$ cat config.mk
export PLATFORM = ihp-sg13g2
export DESIGN_NAME = ring_stop
export DESIGN_NICKNAME = d
export VERILOG_FILES = /design/src/rtl/ring_stop.sv
export SDC_FILE = /design/constraint.sdc
export NUM_CORES = 1
export LEC_CHECK = 0
export ABC_AREA = 1
export BUFFER_PORTS_ARGS = -buffer_cell sg13g2_buf_2
export CAP_MARGIN = 20
export CORE_MARGIN = 20
export CORE_UTILIZATION = 35
export DETAILED_ROUTE_END_ITERATION = 7
export PLACE_DENSITY = 0.71
export SLEW_MARGIN = 10
export SYNTH_ARGS = -nofsm -noshare
export SYNTH_HDL_FRONTEND = slang
export SYNTH_SLANG_ARGS = --single-unit
export TNS_END_PERCENT = 100
$ cat constraint.sdc
create_clock -name clock -period 1.8 [get_ports clock]
set_clock_uncertainty 0.05 [all_clocks]
set_input_delay 0.27 -clock clock [delete_from_list [all_inputs] [get_ports clock]]
set_output_delay 0.27 -clock clock [all_outputs]
set_load 0.01 [all_outputs]
$ cat src/rtl/ring_stop.sv
// Ring stop: forwards ring slots, strips messages addressed to this core, and
// lends the token to the local messenger. Optional error flag via RING_ERR_EN.
module ring_stop (
    input  logic        clock,
    input  logic        reset,
    input  logic [3:0]  whichCore,
    input  logic [31:0] RingIn,
    input  logic [3:0]  SlotTypeIn,
    input  logic [3:0]  SourceIn,
    output logic [31:0] RingOut,
    output logic [3:0]  SlotTypeOut,
    output logic [3:0]  SourceOut,
    input  logic [31:0] msgrRingOut,
    input  logic [3:0]  msgrSlotTypeOut,
    input  logic [3:0]  msgrSourceOut,
    input  logic        msgrDriveRing,
    input  logic        msgrWantsToken,
    output logic        msgrAcquireToken,
    output logic        ringErr
);

    localparam logic [3:0] SLOT_TOKEN = 4'd1;
    localparam logic [3:0] SLOT_NULL  = 4'd7;
    localparam logic [3:0] SLOT_MSG   = 4'd8;

    typedef enum logic [1:0] {PASS, HOLD, RELEASE} state_e;

    state_e      state_q, state_d;
    logic [31:0] ring_q, ring_d;
    logic [3:0]  slot_type_q, slot_type_d;
    logic [3:0]  source_q, source_d;
    logic [5:0]  in_len_q, in_len_d;
    logic        strip_q, strip_d;
    logic        first_q;
    logic        is_header;
    logic        acquire;

    always_comb begin
        is_header = (SlotTypeIn == SLOT_MSG) && (in_len_q == '0);

        in_len_d = in_len_q;
        if (in_len_q != '0)
            in_len_d = in_len_q - 6'd1;
        else if (SlotTypeIn == SLOT_MSG)
            in_len_d = RingIn[5:0];

        strip_d = strip_q;
        if (in_len_q == '0)
            strip_d = is_header && (RingIn[17:14] == whichCore);

        acquire = (state_q == PASS) && !reset && !first_q &&
                  (SlotTypeIn == SLOT_TOKEN) && msgrWantsToken;

        state_d     = state_q;
        ring_d      = RingIn;
        slot_type_d = SlotTypeIn;
        source_d    = SourceIn;

        case (state_q)
            PASS: begin
                if (acquire) begin
                    state_d     = HOLD;
                    ring_d      = msgrRingOut;
                    slot_type_d = msgrSlotTypeOut;
                    source_d    = msgrSourceOut;
                end else if ((is_header && (RingIn[17:14] == whichCore)) ||
                             ((in_len_q != '0) && strip_q)) begin
                    ring_d      = '0;
                    slot_type_d = SLOT_NULL;
                    source_d    = '0;
                end
            end
            HOLD: begin
                if (msgrDriveRing) begin
                    ring_d      = msgrRingOut;
                    slot_type_d = msgrSlotTypeOut;
                    source_d    = msgrSourceOut;
                end else begin
                    // Token is loaded into the output register here so it is
                    // on the ring for exactly the cycle spent in RELEASE.
                    state_d     = RELEASE;
                    ring_d      = '0;
                    slot_type_d = SLOT_TOKEN;
                    source_d    = whichCore;
                end
            end
            default: begin
                state_d     = PASS;
                ring_d      = '0;
                slot_type_d = SLOT_NULL;
                source_d    = '0;
            end
        endcase

        // First slot after reset: core 1 injects the only ring token.
        if (first_q) begin
            ring_d      = '0;
            slot_type_d = (whichCore == 4'd1) ? SLOT_TOKEN : SLOT_NULL;
            source_d    = (whichCore == 4'd1) ? whichCore : 4'd0;
        end
    end

    always_ff @(posedge clock) begin
        if (reset) begin
            state_q     <= PASS;
            ring_q      <= '0;
            slot_type_q <= SLOT_NULL;
            source_q    <= '0;
            in_len_q    <= '0;
            strip_q     <= 1'b0;
            first_q     <= 1'b1;
        end else begin
            state_q     <= state_d;
            ring_q      <= ring_d;
            slot_type_q <= slot_type_d;
            source_q    <= source_d;
            in_len_q    <= in_len_d;
            strip_q     <= strip_d;
            first_q     <= 1'b0;
        end
    end

`ifdef RING_ERR_EN
    logic err_q, err_d;

    always_comb begin
        err_d = err_q;
        if ((state_q != PASS) && (SlotTypeIn != SLOT_NULL))
            err_d = 1'b1;
        if ((SlotTypeIn == SLOT_MSG) && (in_len_q != '0) && (RingIn[5:0] != '0))
            err_d = 1'b1;
    end

    always_ff @(posedge clock) begin
        if (reset)
            err_q <= 1'b0;
        else
            err_q <= err_d;
    end

    assign ringErr = err_q;
`else
    assign ringErr = 1'b0;
`endif

    assign RingOut          = ring_q;
    assign SlotTypeOut      = slot_type_q;
    assign SourceOut        = source_q;
    assign msgrAcquireToken = acquire;

endmodule

==> reports/metrics.yaml, run 1 <==
outcome:
  status: "finished clean"
sta:
  fanout_violations: 0
  tightestPinTransition_ns: 0.254
  period_minus_slack_ns: 1.54
  period_share_pct: 85.4
  fmax_mhz: 651
  hold_viol_final: 0
  tns_ns: 0
  rsz0062_at_grt: "no"
  maxSlewViolCount: 0
  relSlewSlack_pct: 89.9
  timing.hold.ws_ns: 0.146
  setup_viol: 0
setup_path:
  crit_type: "flop to flop"
  cp_cell_sequence: "nor3_2, nand4_1, nand2_2, nand2_2, nor2b_2, buf_2, buf_1, nand2_2, a21oi_2"
  required_ns: 1.86
  crit_path_max_incr_delay_ns: 0.22
  worstSetupStartpointType: "flop"
  cp_max_fo: 6
  slowest_stage: "dfrbpq_1"
  critical_path_arrival_ns: 1.60
  r2r_start: "in_len_q[0]"
  cpMostUsedCell: "nand2_2"
  critPathCaptureType: "flop"
  crit_start: "in_len_q[0]"
clock_tree:
  cts_setup_buffers: 0
  cts_sinks: 50
  cts_tree: "done"
  root_buffer: "buf_4"
  clkSlewWorstSetupHoldPaths_ns: 0.05
  cts_max_path_buffers: 2
  htreeDepth: 3
  cts_hold_buffers: 0
  clk_latency_ns: 0.24
  numCtsBuffers: 9
  cts_resized: 0
pwr:
  power_density_nw_per_um2: 392
  ir_worst_vdd_uv: 9300
  power_switching_w: 0.000508
  p_leak_nw: 460
  intPower_w: 0.00195
  p_seq_share_pct: 66.0
  switching_share_pct: 20.6
  clkPwrFrac_pct: 18.5
  combPwrFrac_pct: 15.5
route:
  routedWlPerCell_um: 24.5
  via_count: 2248
  drtPass1Iterations: 4
  first_iter_violations: 65
  drt.antenna.violating_nets: 0
  wl_mm: 11.6
  vias_per_cell: 4.76
  drc: 0
cells_and_area:
  area_growth_pct: 32.2
  stdcell_area_um2: 6280
  antennaDiodeCount: 0
  nNetsFinal: 556
  nFillCells: 811
  final_util_pct: 47.7
  drive_gt1_share_pct: 44.1
synth:
  ys_ff_latch: 50
  netlist_instances: 275
  syn-mean-instance-area_um2: 17.3
  synth_top_area_share_pct: 51.5
  synth-seq-area-share_pct: 51.5
  syn_area_um2: 4750
  ys_top_cells_by_area: "dfrbpq_1 (52%), a21oi_2 (9.2%), nand2_2 (7.8%), nand2_1 (7.6%), buf_16 (2.9%)"
  synth_top_area_cell: "dfrbpq_1"
  ys_types: 30
  yosys_warnings: 1
placed_design:
  place_congestion: 0.589
  io_buffers: 128
  dpl_cell_area_um2: 6120
  dp_hpwl_mm: 9.96
grt:
  grt_pass1_vias: 2354
  antenna_found_initial: 0
  grt_first_pass_wirelength_mm: 16.8
  grt_max_degree: 9
  gr-total-overflow: 0
  grt_usage_pct: 6.51
floorplan:
  std_cell_rows: 30
  initial_core_util_pct: 36.1
  die_x_um: 157
  ios: 130
  core_area_um2: 13200
  dieArea_um2: 24500
  die_h_um: 157
  nWellTaps: 0
hold_path:
  hp-class: "input port to flop"
  worstHoldStart: "RingIn[8]"
run:
  drv_cap: 0
==> routing by layer <==
metal   routed length (um)  vias to the layer above  global-route usage (%)
Metal1                   -                     1263                       -
Metal2                5800                      941                    15.4
Metal3                5590                       44                    11.1
Metal4                 190                        0                       0
Metal5                   0                        -                       0
==> worst max-delay path, delay by kind of cell, from the launching register on <==
family | cells | cell delay [ns]
AND/OR/NAND/NOR | 6 | 0.73
buffers and inverters | 2 | 0.35
flip-flops | 1 | 0.22
AO/OA/AOI/OAI | 1 | 0.06
==> state kept, by name, summed over array words and instances (netlist names) <==
name / cells
in_len_q: 6
SlotTypeOut: 4
SourceOut: 4
strip_q: 1
first_q: 1
state_q: 2
RingOut: 32
==> through the flow <==
stage	worst slack, ns	total power (W)	instances
3_3_place_gp	0.196	0.00202	457
4_1_cts	0.250	0.00248	472
2_1_floorplan	0.544	0.00190	324
5_1_grt	0.110	0.00257	472
3_5_place_dp	0.141	0.00203	457
6_report	0.263	0.00246	472
==> synth_stat cells (all sizes together) <==
cell / number
nor2: 15
a21oi: 44
nand2: 84
dfrbpq: 50
xor2: 2
nand3: 7
tiehi: 1
tielo: 1
nand2b: 2
inv: 21
a21o: 1
nand4: 1
nor3: 5
o21ai: 10
a22oi: 3
xnor2: 4
nor2b: 8
nor4: 2
buf: 14
==> path summary, 6_finish.rpt <==
check / endpoint / slack, ns / cells past startpoint
hold reg to reg: in_len_q[4] / 0.26 / 2
setup reg to reg: RingOut[19] / 0.26 / 9
setup / recovery: RingOut[19] / 0.26 / 9
hold / removal: RingOut[8] / 0.15 / 3
==> cell usage in the layout (no fill, tap or decap), types with 2 or more instances in the layout <==
cell type and instances:
inv_1 25, xnor2_1 4, nand2_2 34, nor2b_1 7, nor3_1 4, nand2b_1 2, a21oi_2 30, xor2_1 2
tiehi 50, nand2_1 50, buf_4 9, nor4_1 2, buf_1 17, buf_2 130, nand3_1 7, o21ai_1 10
a21oi_1 14, dfrbpq_1 50, a22oi_1 3, nor2_1 14
==> final cells by class <==
class	count	area [um2]	share of cell area (%)
Timing Repair Buffer	147	1300	20.7
Sequential cell	50	2450	39.0
Multi-Input combinational cell	188	1870	29.8
Inverter	21	122	1.94
Clock inverter	6	32.7	0.520
Tie cell	51	370	5.89
Clock buffer	9	131	2.08
==> power by group through the flow <==
stage          registers (W)  clock network, W  logic (W)
2_1_floorplan        0.00165                 0   0.000247
3_3_place_gp         0.00164                 0   0.000379
3_5_place_dp         0.00165                 0   0.000381
4_1_cts              0.00162          0.000473   0.000383
5_1_grt              0.00163          0.000518   0.000423
6_report             0.00162          0.000456   0.000382
==> kinds of logic after synthesis <==
group,after synthesis,synth area share (%)
xor gates and xnor gates,6,1.83
other,2,0.305
AOI/OAI and AO/OA,58,14.7
DFF,50,51.5
buffers and inverters,35,8.71
and+or+nand+nor,124,22.9
Note: power is estimated with default switching activity, not from simulation.
==> run 2, diff against run 1 <==
- REMOVE_ABC_BUFFERS: unset -> 1
==> run 2 against run 1 <==
Worst setup slack better by 0.030 ns. Global-route usage down 0.40 points. Largest cell class unchanged. First-iteration DRC count decreased by 1.5%.
==> reports/metrics.yaml, run 2 (synthesis gave the netlist of run 1 again) <==
hold_path:
  hp-class: "input port to flop"
cells_and_area:
  largest_reg_flops: 32
  area_growth_pct: 32.3
  antennaDiodeCount: 0
  stdcell_area_um2: 6290
  final_util_pct: 47.7
  final_common_cell: "buf_2"
  final_cell_mix: "buf_2 (128), dfrbpq_1 (50), tiehi (50), nand2_1 (50), nand2_2 (34)"
  drive_gt1_share_pct: 43.6
  nNetsFinal: 557
pwr:
  clkPwrFrac_pct: 18.4
  intPower_w: 0.00195
  p_seq_share_pct: 66.0
  p_leak_nw: 459
  power_density_nw_per_um2: 391
  ir_worst_vdd_uv: 4650
  power_switching_w: 0.000505
  combPwrFrac_pct: 15.6
  switching_share_pct: 20.5
clock_tree:
  cts_resized: 0
  cts_sinks: 50
  root_buffer: "buf_4"
  clkSlewWorstSetupHoldPaths_ns: 0.05
  cts_tree: "done"
  cts_setup_buffers: 0
  numCtsBuffers: 9
  htreeDepth: 3
  clk_latency_ns: 0.24
  cts_hold_buffers: 0
  cts_max_path_buffers: 2
sta:
  setup_viol: 0
  period_share_pct: 83.8
  fmax_mhz: 663
  tns_ns: 0
  rsz0062_at_grt: "no"
  hold_viol_final: 0
  maxSlewViolCount: 0
  fanout_violations: 0
  period_minus_slack_ns: 1.51
  fin_ws_ns: 0.292
  timing.hold.ws_ns: 0.154
  tightestPinTransition_ns: 0.262
  relSlewSlack_pct: 89.5
route:
  via_count: 2237
  routedWlPerCell_um: 23.7
  vias_per_cell: 4.73
  metal4_length_um: 95
  first_iter_violations: 64
  drc: 0
  top_layer: "Metal4"
  drt.antenna.violating_nets: 0
  drtPass1Iterations: 4
  metal3_length_mm: 4.90
  wl_mm: 11.2
  routedLengthmetal2_mm: 6.20
setup_path:
  required_ns: 1.85
  cp_max_fo: 8
  critPathCaptureType: "flop"
  crit_type: "flop to flop"
  worstSetupStartpointType: "flop"
  critical_path_arrival_ns: 1.56
placed_design:
  dpl_cell_area_um2: 6120
  io_buffers: 128
  place_congestion: 0.511
  dp_hpwl_mm: 9.50
  dp_slack_ns: 0.195
outcome:
  status: "finished clean"
grt:
  gr-total-overflow: 0
  grt_first_pass_wirelength_mm: 16.0
  grt_max_degree: 9
  antenna_found_initial: 0
  grt_pass1_vias: 2394
  grt_usage_pct: 6.11
floorplan:
  die_h_um: 157
  std_cell_rows: 30
  nWellTaps: 0
  core_area_um2: 13200
  die_x_um: 157
  initial_core_util_pct: 36.1
  ios: 130
  dieArea_um2: 24500
run:
  drv_cap: 0
[run 2: stage by stage]
step                      power [W]  instances
after floorplan             0.00186        310
after global placement      0.00202        458
after detailed placement    0.00203        458
after CTS                   0.00248        473
after global routing        0.00257        473
final                       0.00246        473
[run 2: path summary, 6_finish.rpt]
path,from,endpoint,slack (ns),cells after the start
setup reg to reg,in_len_q[0],RingOut[7],0.29,8
hold reg to reg,in_len_q[4],in_len_q[4],0.27,2
hold / removal,SourceIn[2],SourceOut[2],0.15,3
setup / recovery,in_len_q[0],RingOut[7],0.29,8
[run 2: area by class of cell]
| class | count | area (um2) |
|---|---|---|
| clock inverters | 6 | 32.7 |
| repair buffers | 148 | 1310 |
| clock buffers | 9 | 131 |
| multi-input cells | 188 | 1870 |
| flip-flops and latches | 50 | 2450 |
| tie cells | 51 | 370 |
| inverters | 21 | 122 |
| fillers | 825 | 6890 |
[run 2: per-layer routing]
layer | track usage (%) | up-vias
Metal1 | - | 1265
Metal2 | 15.1 | 948
Metal3 | 9.95 | 24
Metal4 | 0 | 0
Metal5 | 0 | -
[run 2: worst max-delay path, stage by stage (launching register included)]
cell and delay, ns:
dfrbpq_1 0.22, nor3_2 0.17, nand4_1 0.16, nand2_2 0.08, nand2_2 0.08, nor2b_2 0.16
buf_1 0.28, nand2_2 0.10, a21oi_2 0.07
[run 2: power by group through the flow]
stage | registers (W) | logic, W | clock network (W)
detailed placement | 0.00165 | 0.000382 | 0
global placement | 0.00164 | 0.000373 | 0
floorplan | 0.00165 | 0.000213 | 0
CTS | 0.00162 | 0.000384 | 0.000477
finish | 0.00162 | 0.000383 | 0.000452
global route | 0.00163 | 0.000425 | 0.000518
==> run 3, diff against run 2 <==
- clock period: 1.8 -> 1.55 ns (I/O delays scaled with it)
==> run 3 against run 2 <==
Non-clock buffer count is 2 higher. Fmax increased by 9.4%. Power grew 16%. First-iteration DRC count shrank 4.7%. Flip-flop and latch count unchanged. Global-route usage is essentially flat. Sequential power is 17% higher. Worst setup slack got worse by 0.12 ns. Register-to-register slack got worse by 0.12 ns. Largest power group unchanged. Highest routed layer unchanged.
==> reports/metrics.yaml, run 3 (synthesis gave the netlist of run 1 again) <==
sta:
  fin_ws_ns: 0.172
  tightestPinTransition_ns: 0.247
  tns_ns: 0
  fanout_violations: 0
  fmax_mhz: 726
  rsz0062_at_grt: "no"
  maxSlewViolCount: 0
  period_minus_slack_ns: 1.38
  setup_viol: 0
  hold_viol_final: 0
  relSlewSlack_pct: 90.2
  period_share_pct: 88.9
route:
  vias_per_cell: 4.68
  metal4_length_um: 86
  routedWlPerCell_um: 23.3
  drc: 0
  drt.antenna.violating_nets: 0
  wl_mm: 11.1
  first_iter_violations: 61
  drtPass1Iterations: 4
  via_count: 2222
  routedLengthmetal2_mm: 6.18
  metal3_length_mm: 4.81
floorplan:
  nWellTaps: 0
  std_cell_rows: 30
  die_h_um: 157
  initial_core_util_pct: 36.1
  dieArea_um2: 24500
  core_area_um2: 13200
  die_x_um: 157
  ios: 130
placed_design:
  dp_hpwl_mm: 9.46
  dp_slack_ns: -0.00797
  io_buffers: 128
  place_congestion: 0.511
pwr:
  ir_worst_vdd_uv: 4950
  p_leak_nw: 457
  power_density_nw_per_um2: 452
setup_path:
  crit_type: "flop to flop"
  required_ns: 1.60
  cp_max_fo: 8
  critPathCaptureType: "flop"
  critical_path_arrival_ns: 1.43
  worstSetupStartpointType: "flop"
cells_and_area:
  nNetsFinal: 559
  largest_reg_flops: 32
  area_growth_pct: 33.3
  drive_gt1_share_pct: 44.8
  final_common_cell: "buf_2"
  final_util_pct: 48.1
  final_cell_mix: "buf_2 (132), dfrbpq_1 (50), tiehi (50), nand2_1 (50), nand2_2 (34)"
  antennaDiodeCount: 0
hold_path:
  hp-class: "input port to flop"
grt:
  grt_first_pass_wirelength_mm: 16.4
  grt_usage_pct: 6.15
  grt_max_degree: 9
  gr-total-overflow: 0
  grt_pass1_vias: 2379
  antenna_found_initial: 0
clock_tree:
  cts_tree: "done"
  root_buffer: "buf_4"
  numCtsBuffers: 9
  cts_setup_buffers: 0
  htreeDepth: 3
  clk_latency_ns: 0.23
  cts_max_path_buffers: 2
  cts_sinks: 50
  clkSlewWorstSetupHoldPaths_ns: 0.05
run:
  drv_cap: 0
outcome:
  status: "finished clean"
run 3: cell types whose count changed in the layout (fill, tap and decap cells not counted):
cell / delta
buf_1: -4
buf_2: +4
buf_4: +1
buf_8: +1
nor2_1: -1
nor2_2: +1
run 3: worst max-delay path: stages, from the launching register on:
cell and delay, ns:
dfrbpq_1 0.22, nor3_2 0.12, buf_1 0.12, nand3_1 0.13
nor2_2 0.10, nand2_2 0.09, nand2_2 0.06, nor2b_2 0.08
buf_4 0.11, buf_8 0.09, nand2_2 0.03, a21oi_2 0.05
run 3: routing by layer:
| layer | GRT usage, % | share of wire [%] | vias up |
|---|---|---|---|
| Metal5 | 0 | 0 | - |
| Metal4 | 0 | 0.78 | 0 |
| Metal3 | 9.47 | 43 | 14 |
| Metal2 | 15.9 | 56 | 941 |
| Metal1 | - | - | 1267 |
run 3: final cells by class:
| cell class | instances | area, um2 |
|---|---|---|
| Clock buffer | 9 | 131 |
| Multi-Input combinational cell | 188 | 1880 |
| Fill cell | 808 | 6840 |
| Inverter | 21 | 122 |
| Clock inverter | 6 | 32.7 |
| Tie cell | 51 | 370 |
| Timing Repair Buffer | 150 | 1350 |
| Sequential cell | 50 | 2450 |
run 3: metrics by stage:
stage	hold slack [ns]	cell area, um2	std cells	power, W
6_report	0.116	6330	475	0.00286
5_1_grt	0.0940	6330	475	0.00299
4_1_cts	0.104	6330	475	0.00288
3_5_place_dp	0.245	6160	460	0.00236
3_3_place_gp	0.244	6160	460	0.00235
2_1_floorplan	0.215	4820	310	0.00216
run 3: worst paths after layout:
| path | start | end | cells after the start | slack, ns |
|---|---|---|---|---|
| setup / recovery | in_len_q[0] | RingOut[12] | 11 | 0.17 |
| hold / removal | SourceIn[3] | SourceOut[3] | 3 | 0.12 |
| setup reg to reg | in_len_q[0] | RingOut[12] | 11 | 0.17 |
| hold reg to reg | in_len_q[4] | in_len_q[4] | 2 | 0.26 |
run 3: timing repair:
action                                  in CTS  in global routing
endpoints found under the setup margin       0                 12
gates resized for setup                      0                  3
hold buffers                                 0                  0
run 3: report_power, final:
group          internal, W  switching [W]
logic             0.000197       0.000257
registers          0.00186      0.0000324
clock network     0.000226       0.000291
